<file path="config.mk">
export PLATFORM = asap7
export DESIGN_NAME = systolic_feeder
export DESIGN_NICKNAME = d
export VERILOG_FILES = /design/src/rtl/systolic_feeder_pkg.sv /design/src/rtl/systolic_feeder_skew_mux.sv /design/src/rtl/systolic_feeder.sv
export SDC_FILE = /design/constraint.sdc
export NUM_CORES = 1
export LEC_CHECK = 0
export BUFFER_PORTS_ARGS = -buffer_cell BUFx2_ASAP7_75t_R
export CAP_MARGIN = 20
export CORE_ASPECT_RATIO = 1.25
export CORE_MARGIN = 1
export CORE_UTILIZATION = 55
export CORNER = BC
export CTS_CLUSTER_DIAMETER = 10
export DETAILED_ROUTE_END_ITERATION = 8
export HOLD_SLACK_MARGIN = 2.0
export PLACE_DENSITY = 0.86
export SYNTH_ARGS = -nofsm -noshare
export SYNTH_HDL_FRONTEND = slang
export SYNTH_SLANG_ARGS = --single-unit
</file>
<file path="constraint.sdc">
# times in ps, capacitances in fF
create_clock -name clk -period 250 [get_ports clk]
set_input_delay 25 -clock clk [delete_from_list [all_inputs] [get_ports clk]]
set_output_delay 25 -clock clk [all_outputs]
set_load 0.5 [all_outputs]
</file>
<file path="src/rtl/systolic_feeder_pkg.sv">
// Shared constants for the systolic array feeder: FSM encoding and
// size helpers derived from the matrix dimension.
package systolic_feeder_pkg;

    localparam logic [1:0] ST_LOAD  = 2'd0;
    localparam logic [1:0] ST_CLEAR = 2'd1;
    localparam logic [1:0] ST_FEED  = 2'd2;
    localparam logic [1:0] ST_DONE  = 2'd3;

    // Operand bytes per run: A then B, both N x N.
    function automatic int byte_count(input int n);
        return 2 * n * n;
    endfunction

    // FEED cycles needed for the last operand pair to reach PE(N-1,N-1).
    function automatic int feed_len(input int n);
        return 3 * n - 2;
    endfunction

    function automatic int cnt_width(input int m);
        return (m > 1) ? $clog2(m) : 1;
    endfunction

endpackage

</file>
<file path="src/rtl/systolic_feeder_skew_mux.sv">
// One edge lane: presents ops[t-IDX] while that index lies inside the
// operand vector, zero otherwise, so lane IDX runs IDX cycles behind lane 0.
module skew_mux #(
    parameter int N         = 2,
    parameter int REG_WIDTH = 4,
    parameter int IDX       = 0,
    parameter int TW        = 2
) (
    input  logic                        en,
    input  logic [TW-1:0]               t,
    input  logic [N-1:0][REG_WIDTH-1:0] ops,
    output logic [REG_WIDTH-1:0]        op
);

    always_comb begin
        op = '0;
        if (en) begin
            for (int k = 0; k < N; k++) begin
                if (int'(t) == IDX + k) op = ops[k];
            end
        end
    end

endmodule

</file>
<file path="src/rtl/systolic_feeder.sv">
// Loads A and B from the UART byte stream, clears the PE accumulators,
// then feeds diagonally skewed operands into the west and north array edges.
module systolic_feeder
    import systolic_feeder_pkg::*;
#(
    parameter int N         = 2,
    parameter int REG_WIDTH = 4
) (
    input  logic                   clk,
    input  logic                   reset,
    input  logic [7:0]             rx_data,
    input  logic                   rx_valid,
    output logic                   rx_ready,
    output logic [N*REG_WIDTH-1:0] a_edge,
    output logic [N*REG_WIDTH-1:0] b_edge,
    output logic                   pe_clear,
    output logic                   busy,
    output logic                   done,
    output logic                   overrun
);

    localparam int BYTES = byte_count(N);
    localparam int FEED  = feed_len(N);
    localparam int LW    = cnt_width(BYTES);
    localparam int TW    = cnt_width(FEED);

    logic [1:0]           state;
    logic [LW-1:0]        ld_cnt;
    logic [TW-1:0]        t;
    logic [REG_WIDTH-1:0] mem [BYTES];
    logic                 feeding;
    logic                 unused_rx_hi;

    // a_rows[i][k] = A[i][k]; b_cols[j][k] = B[k][j]
    logic [N-1:0][N-1:0][REG_WIDTH-1:0] a_rows;
    logic [N-1:0][N-1:0][REG_WIDTH-1:0] b_cols;

    assign unused_rx_hi = ^rx_data[7:REG_WIDTH];

    always_ff @(posedge clk) begin
        if (reset) begin
            state   <= ST_LOAD;
            ld_cnt  <= '0;
            t       <= '0;
            overrun <= 1'b0;
        end else begin
            if (rx_valid && state != ST_LOAD) overrun <= 1'b1;
            case (state)
                ST_LOAD: begin
                    if (rx_valid) begin
                        if (ld_cnt == LW'(BYTES - 1)) begin
                            ld_cnt <= '0;
                            state  <= ST_CLEAR;
                        end else begin
                            ld_cnt <= ld_cnt + 1'b1;
                        end
                    end
                end
                ST_CLEAR: begin
                    t     <= '0;
                    state <= ST_FEED;
                end
                ST_FEED: begin
                    if (t == TW'(FEED - 1)) begin
                        t     <= '0;
                        state <= ST_DONE;
                    end else begin
                        t <= t + 1'b1;
                    end
                end
                default: state <= ST_LOAD;
            endcase
        end
    end

    // Operand storage is fully rewritten each run, so it needs no reset.
    always_ff @(posedge clk) begin
        if (state == ST_LOAD && rx_valid) mem[ld_cnt] <= rx_data[REG_WIDTH-1:0];
    end

    assign rx_ready = (state == ST_LOAD);
    assign pe_clear = (state == ST_CLEAR);
    assign busy     = (state == ST_CLEAR) || (state == ST_FEED);
    assign done     = (state == ST_DONE);
    assign feeding  = (state == ST_FEED);

    genvar r, c, g;
    generate
        for (r = 0; r < N; r++) begin : g_row
            for (c = 0; c < N; c++) begin : g_col
                assign a_rows[r][c] = mem[r*N + c];
                assign b_cols[c][r] = mem[N*N + r*N + c];
            end
        end

        for (g = 0; g < N; g++) begin : g_lane
            skew_mux #(.N(N), .REG_WIDTH(REG_WIDTH), .IDX(g), .TW(TW)) u_west (
                .en  (feeding),
                .t   (t),
                .ops (a_rows[g]),
                .op  (a_edge[g*REG_WIDTH +: REG_WIDTH])
            );
            skew_mux #(.N(N), .REG_WIDTH(REG_WIDTH), .IDX(g), .TW(TW)) u_north (
                .en  (feeding),
                .t   (t),
                .ops (b_cols[g]),
                .op  (b_edge[g*REG_WIDTH +: REG_WIDTH])
            );
        end
    endgenerate

endmodule
</file>
<file path="asap7_excerpts/config.mk">
# From asap7/config.mk (excerpt)
# The design's config.mk overrides what is set with ?=.
export DONT_USE_CELLS          = *x1p*_ASAP7* *xp*_ASAP7*
export DONT_USE_CELLS          += SDF* ICG*
export MIN_ROUTING_LAYER       ?= M2
export MIN_CLK_ROUTING_LAYER   ?= M4
export MAX_ROUTING_LAYER       ?= M7
</file>
<file path="asap7_excerpts/tech.lef">
# From asap7/lef/asap7_tech_1x_201209.lef (excerpt)
LAYER M2
  TYPE ROUTING ;
  DIRECTION HORIZONTAL ;
  WIDTH 0.018 ;
  PITCH 0.045 0.036 ;
END M2
LAYER M3
  TYPE ROUTING ;
  DIRECTION VERTICAL ;
  PITCH 0.036 ;
  WIDTH 0.018 ;
END M3
LAYER M4
  TYPE ROUTING ;
  DIRECTION HORIZONTAL ;
  PITCH 0.048 ;
  WIDTH 0.024 ;
END M4
LAYER M5
  TYPE ROUTING ;
  DIRECTION VERTICAL ;
  PITCH 0.048 ;
  WIDTH 0.024 ;
END M5
LAYER M6
  TYPE ROUTING ;
  DIRECTION HORIZONTAL ;
  PITCH 0.064 ;
  WIDTH 0.032 ;
END M6
LAYER M7
  TYPE ROUTING ;
  DIRECTION VERTICAL ;
  PITCH 0.064 ;
  WIDTH 0.032 ;
  TYPE ROUTING ;
  DIRECTION VERTICAL ;
END M7
# From asap7/lef/asap7sc7p5t_28_R_1x_220121a.lef (excerpt)
SITE asap7sc7p5t
  CLASS CORE ;
  SIZE 0.054 BY 0.270 ;
END asap7sc7p5t
</file>
<file path="asap7_excerpts/setRC.tcl">
# From asap7/setRC.tcl (excerpt)
# kohm/um and fF/um, for estimates until the routed wires are extracted.
set_layer_rc -layer M2 -resistance 4.62311E-02 -capacitance 1.84542E-01
set_layer_rc -layer M3 -resistance 3.63251E-02 -capacitance 1.53955E-01
set_layer_rc -layer M4 -resistance 2.03083E-02 -capacitance 1.89434E-01
set_layer_rc -layer M5 -resistance 1.93005E-02 -capacitance 1.71593E-01
set_layer_rc -layer M6 -resistance 1.18619E-02 -capacitance 1.76146E-01
set_layer_rc -layer M7 -resistance 1.25311E-02 -capacitance 1.47030E-01
set_wire_rc -signal -resistance 3.23151E-02 -capacitance 1.73323E-01
set_wire_rc -clock -resistance 5.13971E-02 -capacitance 1.44549E-01
</file>
<file path="asap7_excerpts/cells.lib">
/* Excerpt of the cell library that the flow read, with its values unchanged. It holds, for a
   selection of cell families, the type with the most total area after synthesis of the first run.
   Some cells of the worst setup path after layout of the first run are included. Delay tables are
   given for some arcs of that path. The other tables are samples, cut to their first index points.
   Units and nominal conditions, the same in each file, are given once. Everything else is left out.
   */
/* asap7/lib/NLDM/asap7sc7p5t_INVBUF_RVT_FF_nldm_220122.lib.gz */
library (asap7sc7p5t_INVBUF_RVT_FF_nldm_211120) {
  delay_model : table_lookup;
  capacitive_load_unit (1,ff);
  leakage_power_unit : "1pW";
  time_unit : "1ps";
  voltage_unit : "1V";
  input_threshold_pct_fall : 50;
  input_threshold_pct_rise : 50;
  nom_temperature : 0;
  nom_voltage : 0.77;
  output_threshold_pct_fall : 50;
  output_threshold_pct_rise : 50;
  slew_lower_threshold_pct_fall : 10;
  slew_lower_threshold_pct_rise : 10;
  slew_upper_threshold_pct_fall : 90;
  slew_upper_threshold_pct_rise : 90;
  operating_conditions (PVT_0P77V_0C) {
    process : 1;
    temperature : 0;
    voltage : 0.77;
  }
  lu_table_template (delay_template_7x7_x1) {
    variable_1 : input_net_transition;
    variable_2 : total_output_net_capacitance;
  }
  cell (BUFx2_ASAP7_75t_R) {
    area : 0.0729;
    pin (Y) {
      direction : output;
      function : "A";
      timing () {
        related_pin : "A";
        timing_sense : positive_unate;
        timing_type : combinational;
        cell_fall (delay_template_7x7_x1) {
          index_1 ("5, 10, 20, 40, 80, 160, 320");
          index_2 ("1.44, 2.88, 5.76, 11.52, 23.04, 46.08, 92.16");
          values ( \
            "13.3951, 15.6055, 19.421, 26.363, 39.8217, 66.6058, 120.096", \
            "15.033, 17.2451, 21.0313, 27.9712, 41.4448, 68.2199, 121.71", \
            "18.1586, 20.3794, 24.1683, 31.066, 44.5322, 71.325, 124.821", \
            "22.9131, 25.2633, 29.1814, 36.1697, 49.6531, 76.4239, 129.922", \
            "29.5341, 32.0679, 36.0939, 43.2757, 56.7233, 83.4518, 136.725", \
            "38.7051, 41.5085, 45.8997, 53.2235, 66.7106, 93.3994, 146.873", \
            "51.8613, 55.0698, 59.9474, 67.7138, 81.4166, 108.192, 161.789" \
          );
        }
      }
    }
    pin (A) {
      direction : input;
      capacitance : 0.577042;
    }
  }
}
/* asap7/lib/NLDM/asap7sc7p5t_OA_RVT_FF_nldm_211120.lib.gz */
library (asap7sc7p5t_OA_RVT_FF_nldm_211120) {
  cell (OA21x2_ASAP7_75t_R) {
    area : 0.10206;
    leakage_power () {
      value : 118.393;
    }
    pin (Y) {
      direction : output;
      function : "(A1 * B) + (A2 * B)";
    }
    pin (A1) {
      direction : input;
      capacitance : 0.618357;
    }
    pin (A2) {
      direction : input;
      capacitance : 0.64849;
    }
    pin (B) {
      direction : input;
      capacitance : 0.636321;
    }
  }
}
/* asap7/lib/NLDM/asap7sc7p5t_SIMPLE_RVT_FF_nldm_211120.lib.gz */
library (asap7sc7p5t_SIMPLE_RVT_FF_nldm_250407) {
  lu_table_template (delay_template_7x7) {
    variable_1 : input_net_transition;
    variable_2 : total_output_net_capacitance;
  }
  cell (AND3x1_ASAP7_75t_R) {
    area : 0.08748;
    pin (Y) {
      direction : output;
      function : "(A * B * C)";
      timing () {
        related_pin : "C";
        timing_sense : positive_unate;
        timing_type : combinational;
        cell_fall (delay_template_7x7) {
          index_1 ("5, 10, 20, 40, 80, 160, 320");
          index_2 ("0.72, 1.44, 2.88, 5.76, 11.52, 23.04, 46.08");
          values ( \
            "11.4215, 13.3751, 16.9057, 23.6723, 37.0274, 63.6743, 116.904", \
            "13.1027, 15.0537, 18.5917, 25.3606, 38.7264, 65.3638, 118.613", \
            "15.9746, 17.9579, 21.5274, 28.2997, 41.6746, 68.3109, 121.508", \
            "20.0091, 22.0642, 25.6933, 32.5355, 45.9396, 72.5796, 125.792", \
            "25.5281, 27.711, 31.4229, 38.2771, 51.6962, 78.3985, 131.616", \
            "33.1798, 35.5966, 39.5165, 46.4319, 59.8208, 86.5019, 139.816", \
            "44.1841, 46.9954, 51.2825, 58.402, 71.8316, 98.5371, 151.861" \
          );
        }
      }
    }
    pin (A) {
      direction : input;
      capacitance : 0.653322;
    }
    pin (B) {
      direction : input;
      capacitance : 0.612447;
    }
    pin (C) {
      direction : input;
      capacitance : 0.645417;
    }
  }
  cell (NAND2x1_ASAP7_75t_R) {
    area : 0.08748;
    cell_leakage_power : 73.0228;
    leakage_power () {
      value : 73.0228;
    }
    pin (Y) {
      direction : output;
      function : "(!A) + (!B)";
    }
    pin (A) {
      direction : input;
      capacitance : 1.07898;
    }
    pin (B) {
      direction : input;
      capacitance : 1.08055;
    }
  }
  cell (NOR2x1_ASAP7_75t_R) {
    area : 0.08748;
    cell_leakage_power : 45.8729;
    leakage_power () {
      value : 45.8729;
    }
    pin (Y) {
      direction : output;
      function : "(!A * !B)";
    }
    pin (A) {
      direction : input;
      capacitance : 1.08944;
    }
    pin (B) {
      direction : input;
      capacitance : 1.10419;
    }
  }
}
/* asap7/lib/NLDM/asap7sc7p5t_SEQ_RVT_FF_nldm_220123.lib */
library (asap7sc7p5t_SEQ_RVT_FF_nldm_220123) {
  power_lut_template (passive_power_template_7x1) {
    variable_1 : input_transition_time;
  }
  cell (DFFHQNx1_ASAP7_75t_R) {
    area : 0.2916;
    leakage_power () {
      value : 150.698;
    }
    pin (QN) {
      direction : output;
      function : "IQN";
    }
    pin (CLK) {
      direction : input;
      capacitance : 0.52201;
      internal_power () {
        when : "(!D * !QN)";
        fall_power (passive_power_template_7x1) {
          index_1 ("5, 10");
          values ( \
            "0.729938, 0.724046" \
          );
        }
      }
    }
    pin (D) {
      direction : input;
      capacitance : 0.62135;
    }
    ff (IQN,IQNN) {
      clocked_on : "CLK";
      next_state : "!D";
    }
  }
}
</file>
# Use of the excerpt's cells after synthesis of the first run
# cell count total_area_um2
set synth_cell_usage {}
lappend synth_cell_usage {DFFHQNx1 40 11.664}
lappend synth_cell_usage {NOR2x1 29 2.537}
lappend synth_cell_usage {NAND2x1 26 2.274}
lappend synth_cell_usage {OA21x2 17 1.735}
lappend synth_cell_usage {AND3x1 8 0.700}
lappend synth_cell_usage {BUFx2 4 0.292}
lappend synth_cell_usage {{other types (16)} 84 8.267}
lappend synth_cell_usage {{all cells} 208 27.469}

# Cell delays on the worst setup path of the routed design of the first run
# With extracted wires. A load is pins plus wire; the timer also models wire resistance, so a delay can differ from the table's value at that load.
dict set report layout_path_start {
  path_kind {reg-to-output}
  launch_clk_at_ps 38.9
}
# cell pins edge_in_out wire_delay_in_ps input_transition_ps load_fF arc_delay_ps
set layout_arcs {}
lappend layout_arcs {DFFHQNx1 {CLK -> QN} {rise -> rise} 0.0 26.4 10.87 70.5}
lappend layout_arcs {INVx1 {A -> Y} {rise -> fall} 1.2 74.2 3.68 26.2}
lappend layout_arcs {AND3x1 {C -> Y} {fall -> fall} 0.2 35.1 5.26 29.5}
lappend layout_arcs {OA211x2 {B -> Y} {fall -> fall} 1.8 31.2 0.62 32.5}
lappend layout_arcs {BUFx2 {A -> Y} {fall -> fall} 0.0 9.3 0.64 13.6}
dict set report layout_path_end {
  t_arrival_ps 214.5
  required_time_ps 225.0
  setup_slack_ps 10.5
}

==> results of run 1 <==
## kinds of logic (layout without fill, tap and decap cells)
kind of cell,after synthesis,in the layout
AND/OR/NAND/NOR,80,80
AO/OA/AOI/OAI,54,54
flip-flops,40,40
XOR/XNOR,2,2
buffers and inverters,32,55
## worst min path at each step
| stage | from | endpoint | cells after the start |
|---|---|---|---|
| 6_report | reset | t[1]$_SDFFE_PP0P_ | 3 |
| 5_1_grt | reset | t[1]$_SDFFE_PP0P_ | 3 |
| 4_1_cts | reset | t[1]$_SDFFE_PP0P_ | 3 |
| 3_5_place_dp | reset | t[1]$_SDFFE_PP0P_ | 2 |
| 3_3_place_gp | reset | t[1]$_SDFFE_PP0P_ | 2 |
| 2_1_floorplan | reset | t[1]$_SDFFE_PP0P_ | 1 |
## power groups by stage
stage	Clock (mW)	Sequential, mW	Combinational (mW)
global route	0.142	0.349	0.101
CTS	0.136	0.347	0.0967
floorplan	0	0.352	0.0901
finish	0.135	0.347	0.0964
detailed placement	0	0.357	0.0957
global placement	0	0.356	0.0942
## layout by cell type (no fill, tap or decap), types with 5 or more instances in the layout
master and instances:
AND2x2 5, AND3x1 8, AO21x1 19, BUFx2 34, DFFHQNx1 40, INVx1 19, NAND2x1 26, NOR2x1 29
OA211x2 10, OA21x2 17, OA22x2 8
## through the flow
step / hold WS, ps / total power [mW] / utilization [%] / instances / worst slack, ps
floorplan: 21.35 / 0.4423 / - / 208 / 89.65
global placement: 35.12 / 0.4500 / 62.53 / 279 / 56.68
detailed placement: 35.47 / 0.4524 / 62.53 / 279 / 55.79
CTS: 2.624 / 0.5799 / 64.10 / 287 / 9.339
global route: 2.005 / 0.5920 / 64.10 / 287 / 0.7919
finish: 2.774 / 0.5778 / 64.10 / 287 / 10.46
## layout make-up
cell class | instances | share of cell area, %
multi-input combinational | 136 | 44.24
clock buffer | 7 | 2.209
inverter | 19 | 2.738
timing repair buffer | 29 | 7.012
tap | 56 | 5.379
sequential | 40 | 38.42
## timing repair
| action | 4_1_cts | 5_1_grt |
|---|---|---|
| gates resized for setup | 0 | 0 |
| setup buffers | 0 | 0 |
| hold buffers | 1 | 0 |
| endpoints found under the hold margin | 1 | 0 |
## cell usage after synthesis
cell and instances:
DFFHQNx1 40, NOR2x1 29, NAND2x1 26, AO21x1 19
INVx1 19, OA21x2 17, OA211x2 10, AND3x1 8
OA22x2 8, AND2x2 5, BUFx6f 5, BUFx2 4
OR5x1 4, BUFx3 3, AND4x2 2, NAND2x2 2
OR3x4 2, BUFx12f 1, OR2x2 1, OR3x1 1
XNOR2x2 1, XOR2x2 1
## worst reg2reg max path, delay by kind of cell, from the launching register on
kind,cells,stage delay (ps)
AND/OR/NAND/NOR,3,95
flip-flops,1,71
AO/OA/AOI/OAI,1,17
## registers in the layout, indices dropped and copies added (netlist names)
name	cells
ld_cnt	3
mem	32
overrun	1
state	2
t	2
## per-layer routing
layer / global-route usage, % / share of wire [%] / vias up
M7: 0 / 0 / -
M6: 0 / 0 / 0
M5: 2.497 / 3.6 / 0
M4: 2.504 / 6.5 / 22
M3: 13.30 / 51 / 60
M2: 13.72 / 39 / 889
M1: - / - / 735
==> run summary, run 1 <==
Seq. cell area: 11.66 um^2
Max cap viols: 0
Post-synthesis adder-cell area fraction: 0%
Global placer's final weighted congestion: 0.5059
CTS tree: built
Clock Path Buffers: 2
Initial drt markers: 11
Antenna Nets Post-Route: 0
First-pass GRT wire length: 689 um
Top cells by area, synth: DFFHQNx1 (42%), NOR2x1 (9.2%), NAND2x1 (8.3%)
Drt wl/cell: 1.443 um
Synth area leader: DFFHQNx1
Fraction of layout instances using a drive strength above 1: 36.80%
WP data arrival: 215 ps
H-tree depth: 2
R2r endpoint: mem[7][2]$_DFFE_PP_
Gr ovfl total: 0
Detailed Place HPWL: 310.3 um
Peak Freq: 4.175 GHz
Routed vias: 1,706
Initial Utilization: 58.01%
Clock power frac: 23.3%
Nets: 242
Crit end category: output pin
Synthesis Warnings: 1
Setup_tns: 0 ps
Tcrit/Tclk final: 95.81%
Largest family of logic cells by synthesized area: simple AND/OR/NAND/NOR gates
Worst skew pair latency: 39 ps
DR pass1 iterations: 3
Seq/Total Area, Yosys: 42.46%
Placed Area: 29.61 um^2
Final Skew: 4.040 ps
Final setup viols: 0
Sw Share: 25.58%
Via density: 5.944
# diodes: 0
Total Routing Usage GR: 6.560%
Reg2reg path depth: 4
Reg power frac: 60.0%
# IOs: 32
Worst Setup Start Kind: flip-flop
Max Slew Vio Count: 0
Worst Setup Path Type: reg2out
Status: finished, final reports clean
Footprint of the multi-input gates: 13.43 um^2
Fillcell total: 279
Slowest Stage Delay on Critical Path: 71 ps
DR WL M4: 27 um
Req. time, crit path: 225 ps
Wirelength, routed: 414 um
Highest ir drop seen on vdd: 0.003328 V
Clk sink count: 40
Worst path cell trace: INVx1 > AND3x1 > OA211x2 > BUFx2
Final Hold Viols: 0
Routed M2 length: 161 um
Cell family with most CP delay: flip-flops
CP Depth: 4
M3 WL: 211 um
Yosys reg bits: 40
Buffer and inverter count on the worst path: 2
Drt drc: 0
Hold Crit Class: in2reg
Yosys top cell area share: 42.46%
Unrepaired setup endpoints after global routing: no
Slowest-stage cell, CP: DFFHQNx1
Static leakage: 18.85 nW
Slew @ Worst Pin: 77.95 ps
Maximum fanout along the worst path: 11
Sw Pwr: 147.8 uW
Worst R2R Start: state[1]$_SDFFE_PP0P_
Net count after synthesis: 219
Die X: 8.320 um
Area Overhead vs Synth: 10.51%
Reg2Reg Setup Slack: 60 ps
Syn Inst Count: 208
CTS root buffer: BUFx2
Slew headroom: 75.64%
Clock Pin Slew Worst Setup and Hold Paths: 26 ps
Synthesized cell area: 27.47 um^2
Largest net degree at the start of global routing: 13
Crit path time final: 239.5 ps
Int Pwr: 430.0 uW
Synth cell types: 22
Simple-gate area share of the yosys netlist: 26.86%
Total core area: 47.36 um^2
Crit path to: a_edge[1]
Die area: 82.37 um^2
Post-synthesis compound-gate area fraction: 20.86%
Design Area, Final: 30.36 um^2
Vias in the first global route: 1,621
Port buffer count: 27
Row cnt: 28
Crit. Startpoint: state[1]$_SDFFE_PP0P_
Xor and xnor area share after synthesis: 1.168%
Syn Area/Cell: 0.1321 um^2
Pwr Density: 19,030 mW/mm^2
Die Height: 9.900 um
Power share of the combinational group: 16.7%
TritonCTS Buffers: 5
(Power assumes the default switching activity.)
==> run 2: changes to the inputs <==
--- a/config.mk
+++ b/config.mk
@@ -14,6 +14,7 @@
 export CTS_CLUSTER_DIAMETER = 10
 export DETAILED_ROUTE_END_ITERATION = 8
 export HOLD_SLACK_MARGIN = 2.0
+export MAX_ROUTING_LAYER = M5
 export PLACE_DENSITY = 0.86
 export SYNTH_ARGS = -nofsm -noshare
 export SYNTH_HDL_FRONTEND = slang
==> run 2 against run 1 <==
Effect of this change:
- sequential share of layout area fell by 0.61 points
- register-to-register slack about the same
- clock skew is 0.085 ps lower
- largest cell class unchanged
- global-route usage grew 2.1 points
- via count grew 2.5%
==> run summary, run 2 (same netlist as run 1, synthesis figures left out) <==
Status: finished, final reports clean
Final setup viols: 0 (unchanged)
Placed Area: 29.61 um^2 (unchanged)
M3 WL: 211 um (unchanged)
Vias in the first global route: 1,663 (+2.6%)
Global placer's final weighted congestion: 0.5431 (+7.4%)
Crit path time final: 231.9 ps (-7.622 ps)
Fillcell total: 274 (-1.8%)
DR pass1 iterations: 2 (-1)
Routed M2 length: 167 um (+3.7%)
Slew @ Worst Pin: 78.25 ps (+0.2971 ps)
Footprint of the multi-input gates: 13.43 um^2 (unchanged)
WP data arrival: 207 ps (-8 ps)
Setup repair bufs after CTS: 0 (unchanged)
CTS tree: built
Maximum fanout along the worst path: 12 (+1)
Tcrit/Tclk final: 92.77% (-3.0 points)
Unrepaired setup endpoints after global routing: no
Port buffer count: 27 (unchanged)
Die area: 82.37 um^2 (unchanged)
Crit end category: output pin
Worst path cell trace: INVx1 > NAND2x1 > OA22x2 > NOR2x1 > BUFx2
Setup WS pre-CTS: 56.65 ps (+0.8612 ps)
CTS root buffer: BUFx2
Detailed Place HPWL: 304.7 um (-1.8%)
TritonCTS Buffers: 5 (unchanged)
Biggest register: mem
Initial Utilization: 58.01% (unchanged)
Max Slew Vio Count: 0 (unchanged)
Reg2Reg Setup Slack: 59 ps (about the same)
Clock Pin Slew Worst Setup and Hold Paths: 29 ps (+3 ps)
Seq. cell area: 11.68 um^2 (+0.13%)
WHS Path Cells: 2 (-1)
First-pass GRT wire length: 711 um (+3.2%)
Nets: 243 (+0.41%)
Initial drt markers: 32 (+21)
# IOs: 32 (unchanged)
Antenna Nets Post-Route: 0 (unchanged)
Row cnt: 28 (unchanged)
Slowest Stage Delay on Critical Path: 43 ps (-27 ps)
Most frequent cells in the layout: DFFHQNx1 (39), BUFx2 (34), NOR2x1 (29)
DR WL M4: 20 um (-26%)
R2r endpoint: mem[7][1]$_DFFE_PP_
Final Skew: 3.956 ps (-0.08462 ps)
# diodes: 0 (unchanged)
Setup ws final: 18.08 ps (+7.622 ps)
H-tree depth: 2 (unchanged)
Max cap viols: 0 (unchanged)
Total Routing Usage GR: 8.708% (+2.1 points)
Slowest-stage cell, CP: DFFHQNx1
Pwr Density: 20,670 mW/mm^2 (+8.6%)
Total core area: 47.36 um^2 (unchanged)
Worst Hold Endpoint: mem[3][3]$_DFFE_PP_
Most common cell after layout, fill and taps aside: DFFHQNx1
Wirelength, routed: 414 um (unchanged)
Req. time, crit path: 225 ps (about the same)
Peak Freq: 4.312 GHz (+3.3%)
Final Hold Viols: 0 (unchanged)
Max reg flops: 32 (unchanged)
Via density: 6.048 (+1.8%)
Clock Path Buffers: 2 (unchanged)
Static leakage: 19.40 nW (+2.9%)
Routed vias: 1,748 (+2.5%)
Die X: 8.320 um (unchanged)
Worst skew pair latency: 40 ps (about the same)
Gr ovfl total: 0 (unchanged)
Area Overhead vs Synth: 12.42%
Largest net degree at the start of global routing: 14 (+1)
Reg2reg path depth: 4 (unchanged)
Worst Setup Path Type: reg2out
Worst R2R Start: state[0]$_SDFFE_PP0P_
Hold Crit Class: in2reg
Fraction of layout instances using a drive strength above 1: 37.77% (+0.97 points)
Setup_tns: 0 ps (unchanged)
Largest regs: mem x32, ld_cnt x3
Drt wl/cell: 1.433 um (-0.69%)
Hold Path Origin: rx_data[3]
Clk sink count: 40 (unchanged)
Worst Setup Start Kind: flip-flop
Die Height: 9.900 um (unchanged)
Hold WS: 6.172 ps (+3.398 ps)
Design Area, Final: 30.88 um^2 (+1.7%)
Slew headroom: 75.55% (-0.093 points)
Highest ir drop seen on vdd: 0.003914 V (+18%)
Drt drc: 0 (unchanged)
-- run 2: critical path, delay by kind of cell (launching register included) --
kind / cells / cell delay (ps)
simple gates: 2 / 50
flops: 1 / 43
buf+inv: 2 / 48
compound gates: 1 / 24
-- run 2: cell type report --
cell class                      count  share of cell area (%)
Clock buffer                        7                   3.352
Timing Repair Buffer               30                   7.129
Multi-Input combinational cell    136                   43.48
Tap cell                           56                   5.288
Inverter                           19                   2.691
Clock inverter                      1                  0.2361
Sequential cell                    40                   37.82
-- run 2: what timing repair did --
item | CTS | global route
hold endpoints to repair | 1 | 0
setup endpoints to repair | 0 | 1
gates resized for setup | 0 | 1
hold buffers | 2 | 0
-- run 2: power breakdown --
part,leakage [nW],internal (mW),switching (mW)
combinational,12.4,0.0588,0.0383
sequential,6.03,0.312,0.0345
clock,0.951,0.110,0.0846
total,19.4,0.481,0.157
-- run 2: worst max-delay path by stage --
| stage | from | to |
|---|---|---|
| after global placement | state[1]$_SDFFE_PP0P_ | a_edge[0] |
| after detailed placement | state[1]$_SDFFE_PP0P_ | a_edge[0] |
| after CTS | state[1]$_SDFFE_PP0P_ | a_edge[0] |
| after global routing | t[0]$_SDFFE_PP0P_ | a_edge[6] |
| final | t[0]$_SDFFE_PP0P_ | a_edge[6] |
| after floorplan | state[1]$_SDFFE_PP0P_ | mem[7][0]$_DFFE_PP_ |
-- run 2: metrics by stage --
stage | instances | util (%) | power (mW)
3_5_place_dp | 279 | 62.53 | 0.4519
2_1_floorplan | 208 | - | 0.4423
4_1_cts | 289 | 65.18 | 0.6384
6_report | 289 | 65.21 | 0.6383
5_1_grt | 289 | 65.21 | 0.6519
3_3_place_gp | 279 | 62.53 | 0.4501
-- run 2: metal layers --
| metal | GRT usage [%] | share of wire [%] |
|---|---|---|
| M2 | 14.27 | 40 |
| M3 | 13.68 | 51 |
| M4 | 2.248 | 4.8 |
| M5 | 2.289 | 3.6 |
| M6 | - | 0 |
| M7 | - | 0 |
==> run 3: changes to the inputs <==
==> constraint.sdc (replaced) <==
# times in ps, capacitances in fF
create_clock -name clk -period 220 [get_ports clk]
set_input_delay 22 -clock clk [delete_from_list [all_inputs] [get_ports clk]]
set_output_delay 22 -clock clk [all_outputs]
set_load 0.5 [all_outputs]
==> run 3 against run 2 <==
Effect of this change:
- clock skew fell by 0.51 ps
- utilization fell by 0.22 points
- wire length fell by 0.97%
- global-route usage rose by 0.084 points
- sequential share of layout area rose by 0.13 points
- combinational power rose by 13%
- largest power group unchanged
- power rose by 4.0%
- first-iteration DRC count fell by 53%
==> run summary, run 3 (same netlist as run 1, synthesis figures left out) <==
Largest regs: mem x32, ld_cnt x3
Setup_tns: 0 ps (unchanged)
M2 GRT Util: 14.66% (+0.39 points)
Fillcell total: 263 (-4.0%)
Gr ovfl total: 0 (unchanged)
Fraction of layout instances using a drive strength above 1: 38.56% (+0.79 points)
Total core area: 47.36 um^2 (unchanged)
Drt drc: 0 (unchanged)
Unrepaired setup endpoints after global routing: no
TritonCTS Buffers: 5 (unchanged)
Setup repair bufs after CTS: 0 (unchanged)
Sw Share: 25.96% (+1.3 points)
Port buffer count: 27 (unchanged)
Slew headroom: 82.41% (+6.9 points)
Hold WS: 3.811 ps (-2.361 ps)
Crit end category: output pin
Max cap viols: 0 (unchanged)
WP data arrival: 190 ps (-17 ps)
Tcrit/Tclk final: 96.19%
Final setup viols: 0 (unchanged)
Final Hold Viols: 0 (unchanged)
M4 GRT Util: 2.146% (-0.10 points)
Placed Area: 29.87 um^2 (+0.89%)
Clk sink count: 40 (unchanged)
Worst Hold Endpoint: mem[1][3]$_DFFE_PP_
Worst Setup Path Type: reg2out
Max reg flops: 32 (unchanged)
Max Slew Vio Count: 0 (unchanged)
Initial drt markers: 15 (-53%)
Hold Crit Class: in2reg
Worst path cell trace: INVx1 > AND3x1 > OA211x2 > BUFx2
# diodes: 0 (unchanged)
R2r endpoint: mem[4][1]$_DFFE_PP_
Detailed Place HPWL: 304.6 um (about the same)
Drt wl/cell: 1.404 um (-2.0%)
Nets: 246 (+1.2%)
Largest net degree at the start of global routing: 13 (-1)
Footprint of the multi-input gates: 13.43 um^2 (unchanged)
Total power: 664.1 uW (+4.0%)
Sw Pwr: 172.4 uW (+9.5%)
Static leakage: 19.41 nW (about the same)
Die Height: 9.900 um (unchanged)
Die X: 8.320 um (unchanged)
Total Routing Usage GR: 8.792% (+0.084 points)
Row cnt: 28 (unchanged)
Final Skew: 3.446 ps (-0.5101 ps)
Most used routing layer: M2
Global placer's final weighted congestion: 0.5265 (-3.1%)
CTS root buffer: BUFx2
Int Pwr: 491.6 uW (+2.2%)
Area Overhead vs Synth: 12.05%
Routed vias: 1,790 (+2.4%)
Peak Freq: 4.725 GHz
Worst skew pair latency: 39 ps (about the same)
Most common cell after layout, fill and taps aside: DFFHQNx1
Clock Path Buffers: 2 (unchanged)
Seq. cell area: 11.68 um^2 (unchanged)
Initial Utilization: 58.01% (unchanged)
DR pass1 iterations: 2 (unchanged)
Most frequent cells in the layout: DFFHQNx1 (39), BUFx2 (35), NOR2x1 (29)
Power share of the combinational group: 16.6% (+1.4 points)
Req. time, crit path: 198 ps (-27 ps)
Slowest-stage cell, CP: DFFHQNx2
# IOs: 32 (unchanged)
Worst Setup Start Kind: flip-flop
First-pass GRT wire length: 720 um (+1.3%)
Pwr Density: 21,580 mW/mm^2 (+4.4%)
Antenna Nets Post-Route: 0 (unchanged)
Biggest register: mem
GR Util M3: 13.49% (-0.19 points)
Maximum fanout along the worst path: 8 (-4)
Reg power frac: 59.4% (+5.0 points)
Wirelength, routed: 410 um (-0.97%)
Design Area, Final: 30.78 um^2 (-0.33%)
Worst R2R Start: ld_cnt[0]$_SDFFE_PP0P_
Slew @ Worst Pin: 56.29 ps (-21.96 ps)
Via density: 6.130 (+1.4%)
WHS Path Cells: 2 (unchanged)
Clock Pin Slew Worst Setup and Hold Paths: 27 ps (-2 ps)
Clock power frac: 24.0% (-6.4 points)
Die area: 82.37 um^2 (unchanged)
Vias in the first global route: 1,679 (+0.96%)
Status: finished, final reports clean
Reg2Reg Setup Slack: 51 ps (-8 ps)
Crit path time final: 211.6 ps
Slowest Stage Delay on Critical Path: 57 ps (+13 ps)
CTS tree: built
Reg2reg path depth: 4 (unchanged)
Highest ir drop seen on vdd: 0.003674 V (-6.1%)
Hold Path Origin: rx_data[3]
H-tree depth: 2 (unchanged)
run 3: power by group through the flow:
stage | clock network (mW) | registers, mW | logic [mW]
after floorplan | 0 | 0.400 | 0.102
after global placement | 0 | 0.405 | 0.107
after CTS | 0.160 | 0.394 | 0.110
after detailed placement | 0 | 0.405 | 0.109
final | 0.160 | 0.394 | 0.110
after global routing | 0.167 | 0.398 | 0.117
run 3: metal layers:
layer	wire length [um]	up-vias
M1	-	744
M2	163	944
M3	202	81
M4	27	21
M5	16	0
M6	0	0
M7	0	-
run 3: worst max path at each step:
| stage | start | end | slack [ps] |
|---|---|---|---|
| after detailed placement | state[1]$_SDFFE_PP0P_ | mem[7][1]$_DFFE_PP_ | 46 |
| final | state[1]$_SDFFE_PP0P_ | a_edge[0] | 8 |
| after global routing | state[1]$_SDFFE_PP0P_ | b_edge[2] | 0.3 |
| after CTS | state[1]$_SDFFE_PP0P_ | a_edge[0] | 0.7 |
| after floorplan | state[1]$_SDFFE_PP0P_ | mem[7][0]$_DFFE_PP_ | 60 |
| after global placement | state[1]$_SDFFE_PP0P_ | mem[7][0]$_DFFE_PP_ | 47 |
run 3: worst max-delay path, delay by kind of cell, from the launching register on:
family                 cells  cell delay [ps]
AO/OA/AOI/OAI              1               25
flip-flops                 1               57
AND/OR/NAND/NOR            1               34
buffers and inverters      2               34
run 3: area by class of cell:
| class | instances | area share, % |
|---|---|---|
| clock buffers | 7 | 2.179 |
| clock inverters | 1 | 0.2369 |
| inverters | 19 | 2.700 |
| multi-input cells | 136 | 43.63 |
| flip-flops and latches | 40 | 37.94 |
| well taps | 56 | 5.306 |
| repair buffers | 33 | 8.006 |
run 3: stage by stage:
stage,util [%],std cells,setup slack [ps]
after floorplan,-,208,59.65
after global placement,63.09,282,46.93
after detailed placement,63.09,282,45.81
after CTS,64.96,292,0.7314
after global routing,64.99,292,0.3348
final,64.99,292,8.379
run 3: what timing repair did:
item	4_1_cts	5_1_grt
endpoints found under the setup margin	0	8
hold buffers	2	0
resized for setup	0	1
hold endpoints to repair	1	0
